<file path="src/rtl/conv_pkg.sv">
// Shared types and elaboration helpers for the convolution window reader.
// The optional zero-padded "same" convolution mode is enabled by defining
// CONV_WIN_ZERO_PAD_EN; without it only fully in-image windows are scanned.
package conv_pkg;

    // Scan controller states
    typedef enum logic [1:0] {
        IDLE  = 2'd0,
        RUN   = 2'd1,
        DRAIN = 2'd2,
        DONE  = 2'd3
    } conv_state_e;

    // Per-beat tags travelling with each pixel through the read pipeline.
    // The pixel data itself travels alongside, sized by the instantiating block.
    typedef struct packed {
        logic first;
        logic last;
        logic pad;
    } pix_tag_t;

    // Counter width that never collapses to zero bits
    function automatic int cnt_w(input int n);
        return (n <= 1) ? 1 : $clog2(n);
    endfunction

    // Window positions along one image axis
    function automatic int win_count(input int img, input int k);
`ifdef CONV_WIN_ZERO_PAD_EN
        return img;
`else
        return img - k + 1;
`endif
    endfunction

    // Offset from window origin to the centre tap (zero when not padding)
    function automatic int pad_off(input int k);
`ifdef CONV_WIN_ZERO_PAD_EN
        return (k - 1) / 2;
`else
        return 0;
`endif
    endfunction

    // Total windows per frame
    function automatic int num_windows(input int img_w, input int img_h, input int k);
        return win_count(img_w, k) * win_count(img_h, k);
    endfunction

endpackage

</file>
<file path="src/rtl/conv_skid_fifo.sv">
// Two-entry FIFO holding returned pixels plus their tags. Its depth matches
// the read credit so one in-flight read can always land.
module conv_skid_fifo
    import conv_pkg::*;
#(
    parameter int DATA_WIDTH = 8
) (
    input  logic                  clk,
    input  logic                  rst_n,
    input  logic                  push,
    input  logic [DATA_WIDTH-1:0] push_data,
    input  pix_tag_t              push_tag,
    input  logic                  pop,
    output logic [1:0]            count,
    output logic [DATA_WIDTH-1:0] head_data,
    output pix_tag_t              head_tag
);

    logic [DATA_WIDTH-1:0] data_r [0:1];
    pix_tag_t              tag_r  [0:1];
    logic                  wr_ptr_r;
    logic                  rd_ptr_r;
    logic [1:0]            count_r;
    logic                  push_ok_s;
    logic                  pop_ok_s;

    // Guard against overflow/underflow even if a caller misbehaves
    always_comb begin
        push_ok_s = push & (count_r != 2'd2);
        pop_ok_s  = pop  & (count_r != 2'd0);
    end

    // Storage, pointers and occupancy
    always_ff @(posedge clk or negedge rst_n) begin
        if (!rst_n) begin
            for (int i = 0; i < 2; i++) begin
                data_r[i] <= {DATA_WIDTH{1'b0}};
                tag_r[i]  <= 3'b000;
            end
            wr_ptr_r <= 1'b0;
            rd_ptr_r <= 1'b0;
            count_r  <= 2'd0;
        end else begin
            if (push_ok_s) begin
                data_r[wr_ptr_r] <= push_data;
                tag_r[wr_ptr_r]  <= push_tag;
                wr_ptr_r         <= ~wr_ptr_r;
            end
            if (pop_ok_s) begin
                rd_ptr_r <= ~rd_ptr_r;
            end
            case ({push_ok_s, pop_ok_s})
                2'b10:   count_r <= count_r + 2'd1;
                2'b01:   count_r <= count_r - 2'd1;
                default: count_r <= count_r;
            endcase
        end
    end

    assign count     = count_r;
    assign head_data = data_r[rd_ptr_r];
    assign head_tag  = tag_r[rd_ptr_r];

endmodule

</file>
<file path="src/rtl/conv_window_reader.sv">
// Walks every KxK window of a row-major image held in a 1-cycle-latency RAM
// and streams the taps out on valid/ready at one pixel per cycle.
// Define CONV_WIN_ZERO_PAD_EN for zero-padded "same" windows (pad taps skip
// the RAM but keep their slot in the stream with data 0).
module conv_window_reader
    import conv_pkg::*;
#(
    parameter int DATA_WIDTH = 8,
    parameter int ADDR_WIDTH = 6,
    parameter int IMG_W      = 8,
    parameter int IMG_H      = 8,
    parameter int K          = 3
) (
    input  logic                  clk,
    input  logic                  rst_n,
    input  logic                  start,
    output logic                  busy,
    output logic                  done,
    output logic                  ram_en,
    output logic                  ram_wr,
    output logic [ADDR_WIDTH-1:0] ram_address_rd,
    input  logic [DATA_WIDTH-1:0] ram_dout,
    output logic                  pix_valid,
    input  logic                  pix_ready,
    output logic [DATA_WIDTH-1:0] pix_data,
    output logic                  pix_first,
    output logic                  pix_last
);

    localparam int OX_N    = win_count(IMG_W, K);
    localparam int OY_N    = win_count(IMG_H, K);
    localparam int OXW     = cnt_w(OX_N);
    localparam int OYW     = cnt_w(OY_N);
    localparam int KW      = cnt_w(K);
    localparam int PAD_OFF = pad_off(K);

    conv_state_e           state_r;
    conv_state_e           state_next_s;
    logic [OXW-1:0]        ox_r;
    logic [OYW-1:0]        oy_r;
    logic [KW-1:0]         kx_r;
    logic [KW-1:0]         ky_r;
    logic                  infl_r;
    pix_tag_t              infl_tag_r;
    logic                  busy_r;
    logic                  done_r;

    logic [1:0]            fifo_count_s;
    logic [DATA_WIDTH-1:0] head_data_s;
    pix_tag_t              head_tag_s;
    logic                  fifo_valid_s;
    logic                  pop_s;
    logic [2:0]            occ_s;
    logic                  credit_ok_s;
    logic                  issue_s;
    logic                  last_slot_s;
    logic                  pad_s;
    int                    row_s;
    int                    col_s;
    logic [ADDR_WIDTH-1:0] addr_s;
    pix_tag_t              tap_tag_s;

    // Tap coordinate, pad detection, RAM address and tags for the current slot
    always_comb begin
        row_s = int'(oy_r) + int'(ky_r) - PAD_OFF;
        col_s = int'(ox_r) + int'(kx_r) - PAD_OFF;
`ifdef CONV_WIN_ZERO_PAD_EN
        pad_s = (row_s < 0) || (row_s >= IMG_H) || (col_s < 0) || (col_s >= IMG_W);
`else
        pad_s = 1'b0;
`endif
        addr_s          = ADDR_WIDTH'(row_s * IMG_W + col_s);
        tap_tag_s.first = (ky_r == {KW{1'b0}}) && (kx_r == {KW{1'b0}});
        tap_tag_s.last  = (ky_r == KW'(K - 1)) && (kx_r == KW'(K - 1));
        tap_tag_s.pad   = pad_s;
    end

    // Credit: FIFO entries plus the in-flight slot, net of this cycle's pop
    always_comb begin
        fifo_valid_s = (fifo_count_s != 2'd0);
        pop_s        = fifo_valid_s & pix_ready;
        occ_s        = 3'(fifo_count_s) + 3'(infl_r) - 3'(pop_s);
        credit_ok_s  = (occ_s < 3'd2);
        last_slot_s  = (oy_r == OYW'(OY_N - 1)) && (ox_r == OXW'(OX_N - 1)) &&
                       (ky_r == KW'(K - 1)) && (kx_r == KW'(K - 1));
    end

    // Next-state and slot-issue decode
    always_comb begin
        state_next_s = state_r;
        issue_s      = 1'b0;
        case (state_r)
            IDLE: begin
                if (start) begin
                    state_next_s = RUN;
                end else begin
                    state_next_s = IDLE;
                end
            end
            RUN: begin
                if (credit_ok_s) begin
                    issue_s = 1'b1;
                    if (last_slot_s) begin
                        state_next_s = DRAIN;
                    end else begin
                        state_next_s = RUN;
                    end
                end else begin
                    state_next_s = RUN;
                end
            end
            DRAIN: begin
                // Leave as the last beat is accepted so done follows it directly
                if (!infl_r && ((fifo_count_s == 2'd0) || ((fifo_count_s == 2'd1) && pop_s))) begin
                    state_next_s = DONE;
                end else begin
                    state_next_s = DRAIN;
                end
            end
            DONE: begin
                state_next_s = IDLE;
            end
            default: begin
                state_next_s = IDLE;
            end
        endcase
    end

    // State register
    always_ff @(posedge clk or negedge rst_n) begin
        if (!rst_n) begin
            state_r <= IDLE;
        end else begin
            state_r <= state_next_s;
        end
    end

    // Registered status flags derived from the upcoming state
    always_ff @(posedge clk or negedge rst_n) begin
        if (!rst_n) begin
            busy_r <= 1'b0;
            done_r <= 1'b0;
        end else begin
            busy_r <= (state_next_s == RUN) || (state_next_s == DRAIN);
            done_r <= (state_next_s == DONE);
        end
    end

    // Scan counters: kx innermost, then ky, ox, oy
    always_ff @(posedge clk or negedge rst_n) begin
        if (!rst_n) begin
            ox_r <= {OXW{1'b0}};
            oy_r <= {OYW{1'b0}};
            kx_r <= {KW{1'b0}};
            ky_r <= {KW{1'b0}};
        end else if ((state_r == IDLE) && start) begin
            ox_r <= {OXW{1'b0}};
            oy_r <= {OYW{1'b0}};
            kx_r <= {KW{1'b0}};
            ky_r <= {KW{1'b0}};
        end else if (issue_s) begin
            if (kx_r == KW'(K - 1)) begin
                kx_r <= {KW{1'b0}};
                if (ky_r == KW'(K - 1)) begin
                    ky_r <= {KW{1'b0}};
                    if (ox_r == OXW'(OX_N - 1)) begin
                        ox_r <= {OXW{1'b0}};
                        if (oy_r == OYW'(OY_N - 1)) begin
                            oy_r <= {OYW{1'b0}};
                        end else begin
                            oy_r <= oy_r + OYW'(1);
                        end
                    end else begin
                        ox_r <= ox_r + OXW'(1);
                    end
                end else begin
                    ky_r <= ky_r + KW'(1);
                end
            end else begin
                kx_r <= kx_r + KW'(1);
            end
        end
    end

    // In-flight slot: its RAM data (or pad marker) lands next cycle
    always_ff @(posedge clk or negedge rst_n) begin
        if (!rst_n) begin
            infl_r     <= 1'b0;
            infl_tag_r <= 3'b000;
        end else begin
            infl_r     <= issue_s;
            infl_tag_r <= tap_tag_s;
        end
    end

    conv_skid_fifo #(
        .DATA_WIDTH (DATA_WIDTH)
    ) u_fifo (
        .clk       (clk),
        .rst_n     (rst_n),
        .push      (infl_r),
        .push_data (ram_dout),
        .push_tag  (infl_tag_r),
        .pop       (pop_s),
        .count     (fifo_count_s),
        .head_data (head_data_s),
        .head_tag  (head_tag_s)
    );

    // Pad taps read nothing; the address is held at 0 whenever no read issues
    assign ram_en         = issue_s & ~pad_s;
    assign ram_wr         = 1'b0;
    assign ram_address_rd = ram_en ? addr_s : {ADDR_WIDTH{1'b0}};

    assign busy      = busy_r;
    assign done      = done_r;
    assign pix_valid = fifo_valid_s;
    assign pix_data  = (fifo_valid_s && !head_tag_s.pad) ? head_data_s : {DATA_WIDTH{1'b0}};
    assign pix_first = fifo_valid_s & head_tag_s.first;
    assign pix_last  = fifo_valid_s & head_tag_s.last;

endmodule

</file>
<file path="config.mk">
export PLATFORM = asap7
export DESIGN_NAME = conv_window_reader
export DESIGN_NICKNAME = d
export VERILOG_FILES = /design/src/rtl/conv_pkg.sv /design/src/rtl/conv_skid_fifo.sv /design/src/rtl/conv_window_reader.sv
export SDC_FILE = /design/constraint.sdc
export NUM_CORES = 1
export LEC_CHECK = 0
export BUFFER_PORTS_ARGS = -buffer_cell BUFx4_ASAP7_75t_R
export CORE_ASPECT_RATIO = 1.75
export CORE_UTILIZATION = 55
export CORNER = BC
export DETAILED_ROUTE_END_ITERATION = 16
export PLACE_DENSITY = 0.87
export RECOVER_POWER = 100
export SYNTH_ARGS = -nofsm -noshare
export SYNTH_HDL_FRONTEND = slang
export SYNTH_SLANG_ARGS = --single-unit
</file>
<file path="constraint.sdc">
# times in ps, capacitances in fF
create_clock -name clk -period 295 [get_ports clk]
set_clock_uncertainty 10 [all_clocks]
set_input_delay 59 -clock clk [delete_from_list [all_inputs] [get_ports clk]]
set_output_delay 59 -clock clk [all_outputs]
set_load 1 [all_outputs]
</file>
==> impl_metrics.ini, run 1 <==
[setup_path]
path_max_fanout = 4
cpMaxStageDelayCell = DFFASRHQNx1
slowest_delay_ps = 46
path_cells = OR2x2, FAx1, AND3x2, XOR2x2, AND2x2, BUFx4
worstSetupEndpointType = output pin
worstPathBufferInverterCount = 1
required_ps = 226
cp.arrival_ps = 217
crit_family = simple AND/OR/NAND/NOR gates
crit_path_start_kind = register
critPathKind = reg -> out

[timing]
hold_violations = 0
tightest_slew_ps = 133
fin_crit_ps = 286
hold_ws_ps = 21.7
max_slew_margin_pct = 58.3
slew_violations = 0
tns_ps = 0
fmax_mhz = 3490
rsz0062_at_grt = false
fin_crit_sh_pct = 97.1
setup_viol = 0

[power]
power_density_nw_per_um2 = 31800
p_total_w = 0.00131
leakage_nw = 20.7
peakVddDrop_v = 0.0161

[cts]
ctsLongestPathBuffers = 2
ctsRootBufferMaster = BUFx2
clk_pin_slew_ps = 26
clkSinkCount = 41
clkLatencyLatePin_ps = 39
cts_tree = done
cts_buffers = 5
cts_htree_levels = 2
hold_buffers = 0

[finish]
diodes = 0
drive_gt1_share_pct = 35.9
fin_cells = 389
nNetsFinal = 329
nFillCells = 326
final_area_sq_um = 41.1
area_growth_syn_to_layout_pct = 22.5

[placement]
dpl_cell_area_sq_um = 39.9
gp_congestion = 0.536
io_buffers = 31
placedCellCount = 373
hpwl_um = 426

[global_route]
grt_start_max_net_pins = 42
grt_overflow_total = 0
grt_pass1_wl_um = 978
grt_pass1_vias = 2291
grt_use_total_pct = 7.81

[floorplan]
core_sq_um = 58.3
die_w_um = 7.91
die_y_um = 12.3
dieArea_sq_um = 97.5
pin_count = 33
initial_core_util_pct = 57.6
rows = 37

[logic_synthesis]
synth_cell_types = 31
ys_ff_latch = 41
syn_avg_cell_area_sq_um = 0.142
syn_inst = 237
syn_area_sq_um = 33.6
async_flop_share_pct = 100
ys_warn_count = 1
ys.flop_type = DFFASRHQNx1
ys_seq_area_share_pct = 46.3

[drt]
drc = 0
drt-initial-drc-count = 39
vias = 2263
drt_wl_total_um = 574
routed_via_density = 5.82
m3_length_um = 327
ant_nets = 0
first_pass_iters = 2
wl_per_cell_um = 1.48
wl_m2_um = 174
wl_m4_um = 50

[outcome]
status = completed

[worst_hold_path]
min_path_type = in -> reg

[job]
drv_cap = 0
## worst register-to-register path: stages (launching register included)
cell and delay, ps:
DFFASRHQNx1 62, INVx2 19, OAI22x1 22, BUFx2 26, AND5x1 44, AND3x1 21, OA21x2 15
## worst paths after layout
kind                       cells past startpoint  slack (ps)                   startpoint                            to
max                                            6           9          ox_r[0]$_DFFE_PN0P_             ram_address_rd[4]
min                                            2          22                    pix_ready   u_fifo.count[1]$_DFFE_PN0P_
max reg2reg                                    6          64  u_fifo.count[1]$_DFFE_PN0P_           oy_r[1]$_DFFE_PN0P_
min reg2reg                                    1          36         state_r[1]$_DFF_PN0_          state_r[1]$_DFF_PN0_
max in group asynchronous                      1         216                        rst_n  u_fifo.data_r[9]$_DFFE_PN0P_
min in group asynchronous                      1          30                        rst_n          state_r[0]$_DFF_PN0_
## logic make-up (layout without fill, tap and decap cells)
| group | count (synthesis) | count (layout) | synth area share (%) |
|---|---|---|---|
| adder cells (fa/ha/maj) | 2 | 2 | 1.22 |
| buffers and inverters | 45 | 83 | 7.52 |
| flip-flops | 41 | 41 | 46.3 |
| other | 2 | 42 | 0.261 |
| AO/OA/AOI/OAI | 57 | 57 | 18.0 |
| AND/OR/NAND/NOR | 82 | 82 | 22.9 |
| XOR/XNOR | 8 | 8 | 3.82 |
## report_power, final
part	switching (W)	internal [W]	total [W]
Clock	0.0000642	0.0000425	0.000107
Combinational	0.000333	0.000454	0.000787
Sequential	0.0000815	0.000334	0.000415
## sequential cells by signal, indices dropped and copies added, names as in the netlist, 3 cells and up
signal and flops:
ox_r 3, oy_r 3, u_fifo.data_r 16, u_fifo.tag_r 4
## what timing repair did
| item | 4_1_cts | 5_1_grt |
|---|---|---|
| setup buffers | 4 | 5 |
| pin swaps | 1 | 0 |
| setup endpoints to repair | 2 | 3 |
| cloned | 0 | 0 |
| resized for setup | 0 | 1 |
## cell usage after synthesis (3+ instances only)
cell	n	share of area, %
AND3x1	16	4.2
INVx1	30	3.9
AOI21x1	5	1.7
OR3x1	5	1.3
AND4x1	3	0.91
OR2x2	5	1.3
OAI21x1	5	1.7
AO21x1	8	2.1
NOR2x1	6	1.6
XNOR2x2	3	1.4
BUFx2	11	2.4
DFFASRHQNx1	41	46
XOR2x2	5	2.4
NAND2x1	34	8.9
OA21x2	28	8.5
AND2x2	5	1.3
OA211x2	10	3.5
## metrics by stage
stage / utilization [%] / setup WS, ps
final: 70.5 / 8.51
after global routing: 70.5 / 0.867
after CTS: 70.1 / 1.95
after detailed placement: 68.5 / 34.8
after global placement: 68.5 / 37.9
after floorplan: - / 51.4
## metal layers
metal	global-route usage (%)	vias to the layer above	part of all wire, %
M6	0	0	0
M2	13.8	1228	30
M1	-	881	-
M5	2.79	0	3.8
M3	18.4	128	57
M4	2.52	26	8.7
M7	0	-	0
## cell usage in the layout (no fill, tap or decap), types with 2 or more instances in the layout
cell	n
AND2x2	5
AND3x1	15
AND4x1	4
AND5x1	2
AO21x1	8
AOI21x1	5
BUFx2	10
BUFx3	9
BUFx4	30
DFFASRHQNx1	41
FAx1	2
INVx1	30
INVx2	2
NAND2x1	34
NOR2x1	6
OA211x2	10
OA21x2	28
OAI21x1	5
OR2x2	5
OR3x1	5
TIEHIx1	41
XNOR2x2	3
XOR2x2	5
## layout make-up
| cell class | instances | area (sq um) | share of cell area, % |
|---|---|---|---|
| clock buffers | 7 | 0.612 | 1.49 |
| multi-input cells | 149 | 15.2 | 37.1 |
| well taps | 74 | 2.16 | 5.25 |
| flip-flops and latches | 41 | 15.5 | 37.8 |
| repair buffers | 44 | 4.29 | 10.4 |
| inverters | 32 | 1.43 | 3.48 |
| tie cells | 42 | 1.84 | 4.47 |
No activity file was read; power rests on OpenSTA's default activity.
==> run 2, diff against run 1 <==
CORE_UTILIZATION = 45   (was 55)
PLACE_DENSITY = 0.78   (was 0.87)
clock period = 255 ps   (was 295 ps; I/O delays follow)
==> run 2 against run 1 <==
The run now ends with negative setup slack unresolved. Routed wire length increased by 2.6%. Sequential share of layout area decreased by 1.8 points. Utilization shrank 12 points. Clock-buffer cell count fell by 1. Critical endpoint unchanged. Critical path depth unchanged. Register-to-register slack got worse by 34 ps. Die area rose by 17%. Worst setup slack worse by 23 ps. Flip-flop and latch count did not move. Hold slack lost 10 ps.
==> impl_metrics.ini, run 2 (same netlist as run 1, synthesis figures left out) <==
[drt]
routed_via_density = 5.59
drt_wl_total_um = 589
m3_length_um = 328
wl_per_cell_um = 1.43
vias = 2302
wl_m2_um = 195
wl_m4_um = 46
ant_nets = 0
drc = 0
drt-initial-drc-count = 14
highest_layer = M5
first_pass_iters = 2

[cts]
clkLatencyLatePin_ps = 42
clkSinkCount = 41
hold_buffers = 0
clk_pin_slew_ps = 18
cts_buffers = 5
ctsLongestPathBuffers = 2
ctsRootBufferMaster = BUFx4
cts_htree_levels = 2
cts_tree = done

[finish]
reg.largest.list = u_fifo.data_r (16), u_fifo.tag_r (4)
area_growth_syn_to_layout_pct = 28.7
regMostFlops = u_fifo.data_r
drive_gt1_share_pct = 39.3
nNetsFinal = 341
largest_register_ff_count = 16
diodes = 0
final_area_sq_um = 43.2
layout_common_cells = DFFASRHQNx1, TIEHIx1, NAND2x1
seqCellArea_sq_um = 15.5
nFillCells = 400
multi_input_area_sq_um = 15.6

[setup_path]
reg2reg_depth = 6
ff2ff_setup_slack_ps = 30
worstPathBufferInverterCount = 1
cp.arrival_ps = 208
crit_cells = 6
timing.rr.end = oy_r[2]$_DFFE_PN0P_
path_cells = OR2x2, FAx1, AND3x4, XOR2x2, AND2x4, BUFx6f
crit_family = simple AND/OR/NAND/NOR gates
path_max_fanout = 4
rr_startpoint = kx_r[1]$_DFFE_PN0P_
crit_path_start_kind = register
worstSetupEndpointType = output pin
slowest_delay_ps = 45
critPathKind = reg -> out
required_ps = 194
cpMaxStageDelayCell = DFFASRHQNx1

[global_route]
grt_start_max_net_pins = 42
grt_pass1_wl_um = 978
grt_use_total_pct = 6.70
grt_pass1_vias = 2197
grt_overflow_total = 0

[floorplan]
die_w_um = 8.53
dieArea_sq_um = 114
core_sq_um = 73.5
die_y_um = 13.4
pin_count = 33
rows = 42
initial_core_util_pct = 45.7

[timing]
max_slew_margin_pct = 58.1
fin_crit_ps = 269
fin_ws_ps = -14.4
setup_viol = 4
rsz0062_at_grt = true
tightest_slew_ps = 134
fmax_mhz = 3710
fin_crit_sh_pct = 106
hold_ws_ps = 11.2
hold_violations = 0
slew_violations = 0

[power]
power_density_nw_per_um2 = 37300
p_total_w = 0.00161
peakVddDrop_v = 0.00728
leakage_nw = 22.4

[placement]
gp_congestion = 0.529
hpwl_um = 432
dpl_cell_area_sq_um = 40.9
io_buffers = 31

[worst_hold_path]
min_path_type = in -> reg
hold_path_depth = 2
hold_start = pix_ready
hold_path_end = u_fifo.count[1]$_DFFE_PN0P_

[outcome]
violations = negative setup slack
status = finished with violations

[job]
drv_cap = 0
[run 2: changes by cell type in the layout (fill, tap and decap cells not counted), sizes merged]
cell	previous run	this run
BUF	51	62
INV	32	34
[run 2: worst register-to-register path: stages (launching register included)]
cell,delay (ps)
DFFASRHQNx1,52
BUFx2,24
INVx1,15
AND5x1,39
AND5x2,38
AND3x1,20
OA21x2,15
[run 2: worst max path at each step]
stage / endpoint / startpoint / slack [ps]
after floorplan: ram_address_rd[4] / kx_r[0]$_DFFE_PN0P_ / 19
after global placement: ram_address_rd[5] / ky_r[0]$_DFFE_PN0P_ / 21
after detailed placement: ram_address_rd[5] / ky_r[0]$_DFFE_PN0P_ / 18
after CTS: ram_address_rd[4] / kx_r[0]$_DFFE_PN0P_ / -15
after global routing: ram_address_rd[5] / ky_r[0]$_DFFE_PN0P_ / -19
final: ram_address_rd[4] / ox_r[0]$_DFFE_PN0P_ / -14
[run 2: metal layers]
metal,GRT usage (%),up-vias
M7,0,-
M6,0,0
M5,2.02,0
M4,2.19,18
M3,15.1,104
M2,13.1,1274
M1,-,906
[run 2: area by class of cell]
cell class / instances / area share [%]
clock buffers: 6 / 1.59
clock inverters: 2 / 0.371
inverters: 32 / 3.38
multi-input cells: 149 / 36.2
flip-flops and latches: 41 / 36.0
well taps: 84 / 5.67
tie cells: 42 / 4.25
repair buffers: 56 / 12.5
[run 2: metrics by stage]
stage	TNS (ps)	std cells	utilization (%)	setup WS (ps)
after floorplan	0	277	-	19.4
after global placement	0	391	55.6	21.1
after detailed placement	0	391	55.6	18.0
after CTS	-37.1	408	58.2	-15.4
after global routing	-60.5	412	58.8	-19.3
final	-43.8	412	58.8	-14.4
[run 2: what timing repair did]
item | CTS | global route
endpoints found under the setup margin | 17 | 6
cloned | 0 | 0
setup buffers | 9 | 4
hold endpoints to repair | 0 | 0
pin swaps | 8 | 1
resized for setup | 11 | 2
[run 2: report_power, final]
| group | switching, W | internal, W |
|---|---|---|
| Combinational | 0.000412 | 0.000574 |
| Sequential | 0.0000887 | 0.000387 |
| Clock | 0.0000814 | 0.0000692 |
| Total | 0.000582 | 0.00103 |
==> run 3, diff against run 2 <==
PLACE_DENSITY = 0.77   (was 0.78)
SYNTH_HIERARCHICAL = 1   (was not set)
SYNTH_MINIMUM_KEEP_SIZE = 0   (was not set)
==> run 3 against run 2 <==
The run still ends with negative setup slack unresolved. Sequential power hardly changed. Die area grew 7.8%. Power is 2.7% higher. First-iteration DRC count rose to 3.9 times the previous value. Combinational power is essentially flat. Synthesized cell count is 11% higher. Sequential share of layout area decreased by 1.1 points. Routed wire length is 13% higher. Fmax grew 0.34%. Critical endpoint is now ram_address_rd[3]. Register-to-register slack got worse by 16 ps.
==> impl_metrics.ini, run 3 <==
[cts]
cts_buffers = 5
hold_buffers = 0
ctsLongestPathBuffers = 2
ctsRootBufferMaster = BUFx4
clk_pin_slew_ps = 19
cts_tree = done
clkLatencyLatePin_ps = 43
cts_htree_levels = 2
clkSinkCount = 43

[floorplan]
die_w_um = 8.84
initial_core_util_pct = 45.5
rows = 44
core_sq_um = 80.8
pin_count = 33
die_y_um = 14.0
dieArea_sq_um = 123

[outcome]
status = finished with violations
violations = negative setup slack

[power]
power_switching_w = 0.000617
p_total_w = 0.00166
p_int_w = 0.00104
p_clk_share_pct = 10.1
pwr-share-seq_pct = 28.7
peakVddDrop_v = 0.00827
power_frac_comb_pct = 61.2
power_density_nw_per_um2 = 35400
swShare_pct = 37.3
leakage_nw = 24.4

[drt]
vias = 2565
drc = 0
first_pass_iters = 4
drt-initial-drc-count = 54
ant_nets = 0
drt_wl_total_um = 663
routed_via_density = 5.75
wl_per_cell_um = 1.49

[logic_synthesis]
syn_inst = 263
synth_area_leaders = DFFASRHQNx1, OA21x2, NAND2x1
synth_top_cell_by_area = DFFASRHQNx1
synth_cell_types = 36
synth_top_area_share_pct = 44.3
synthTopCellsByCount = DFFASRHQNx1, INVx1, OA21x2
ys_warn_count = 33
syn_avg_cell_area_sq_um = 0.140
ys_ff_latch = 43
async_flop_share_pct = 100
syn_area_sq_um = 36.8
ys.flop_type = DFFASRHQNx1
ys_seq_area_share_pct = 44.3
synth.most_common_cell = DFFASRHQNx1

[timing]
tightest_slew_ps = 141
fmax_mhz = 3720
setup_viol = 6
max_slew_margin_pct = 56.1
hold_violations = 0
fin_crit_sh_pct = 105
fin_ws_ps = -13.5
rsz0062_at_grt = true
hold_ws_ps = 17.1
slew_violations = 0
fin_crit_ps = 268

[global_route]
grt_use_total_pct = 6.99
m4_usage_pct = 2.19
use_m3_pct = 15.6
grt_start_max_net_pins = 44
grt_pass1_wl_mm = 1.11
grt_use_m2_pct = 13.5
grt_pass1_vias = 2451
grt_overflow_total = 0
busiest_layer = M3

[finish]
area_growth_syn_to_layout_pct = 27.0
reg.largest.list = u_fifo/data_r (16), u_fifo/tag_r (6)
regMostFlops = u_fifo/data_r
nNetsFinal = 371
drive_gt1_share_pct = 39.9
diodes = 0
largest_register_ff_count = 16
layout_common_cells = DFFASRHQNx1, TIEHIx1, INVx1

[placement]
gp_congestion = 0.556
io_buffers = 31
hpwl_um = 478

[setup_path]
reg2reg_depth = 7
path_max_fanout = 2
required_ps = 194
crit_path_start_kind = register
ff2ff_setup_slack_ps = 14
timing.rr.end = oy_r[2]$_DFFE_PN0P_
rr_startpoint = kx_r[1]$_DFFE_PN0P_
worstSetupEndpointType = output pin
cp.arrival_ps = 207
critPathKind = reg -> out

[worst_hold_path]
hold_path_end = u_fifo/data_r[9]$_DFFE_PN0P_
hold_start = ram_dout[1]
min_path_type = in -> reg
hold_path_depth = 2

[job]
drv_cap = 0
-- run 3: cell types whose count changed in the layout (fill, tap and decap cells not counted), sizes merged, moves of 3 or more --
cell	before	now
AO21	8	24
NAND2	35	24
NOR2	7	18
OA211	10	4
AND2	5	9
BUF	62	65
OAI21	5	2
-- run 3: kinds of logic after synthesis --
kind of cell / Yosys count / share of synthesized area (%)
buf+inv: 50 / 8.75
fa+ha+maj: 2 / 1.11
other cells: 3 / 0.356
simple gates: 91 / 23.4
xor+xnor: 8 / 3.49
compound gates: 66 / 18.6
flops: 43 / 44.3
-- run 3: worst max-delay path by stage --
stage | from | end | cells after the start
finish | ox_r[0]$_DFFE_PN0P_ | ram_address_rd[3] | 7
global route | ox_r[0]$_DFFE_PN0P_ | ram_address_rd[3] | 7
floorplan | u_fifo/count[0]$_DFFE_PN0P_ | ram_address_rd[0] | 6
detailed placement | u_fifo/count[1]$_DFFE_PN0P_ | ram_address_rd[4] | 6
global placement | u_fifo/count[1]$_DFFE_PN0P_ | ram_address_rd[4] | 6
CTS | oy_r[0]$_DFFE_PN0P_ | ram_address_rd[5] | 6
-- run 3: final cells by class --
cell class / count / area, sq um
Inverter: 36 / 1.75
Sequential cell: 43 / 16.3
Clock buffer: 8 / 0.933
Tap cell: 88 / 2.57
Timing Repair Buffer: 57 / 5.61
Tie cell: 46 / 2.01
Multi-Input combinational cell: 168 / 17.6
Fill cell: 423 / 34.1
-- run 3: routing by layer --
metal / share of wire, % / wire [um]
M2: 33 / 219
M3: 56 / 373
M4: 7.5 / 50
M5: 3.0 / 20
M6: 0 / 0
M7: 0 / 0
-- run 3: power groups by stage --
stage	sequential, W	clock (W)	combinational, W
floorplan	0.000490	0	0.000764
global placement	0.000487	0	0.000922
detailed placement	0.000489	0	0.000930
CTS	0.000476	0.000169	0.00101
global route	0.000482	0.000177	0.00105
finish	0.000476	0.000167	0.00101
-- run 3: repair_timing --
item / in CTS / in global routing
gates cloned: 1 / 0
pin swaps: 13 / 2
resized for setup: 21 / 2
setup buffers: 12 / 2
setup endpoints to repair: 7 / 13
-- run 3: through the flow --
stage	cells	setup TNS (ps)	instance area [sq um]	utilization [%]	setup slack, ps
floorplan	306	0	38.7	-	16.8
finish	446	-65.0	46.8	57.8	-13.5
CTS	444	-52.3	46.7	57.8	-11.3
global placement	423	0	44.0	54.4	14.7
detailed placement	423	0	44.0	54.4	13.0
global route	446	-104	46.8	57.8	-19.8
-- run 3: worst max-delay path: stages, from the launching register on --
cell	delay, ps
DFFASRHQNx1	45
OR2x2	20
FAx1	18
BUFx3	21
NAND2x2	8
XNOR2x2	27
AND2x4	13
BUFx6f	11
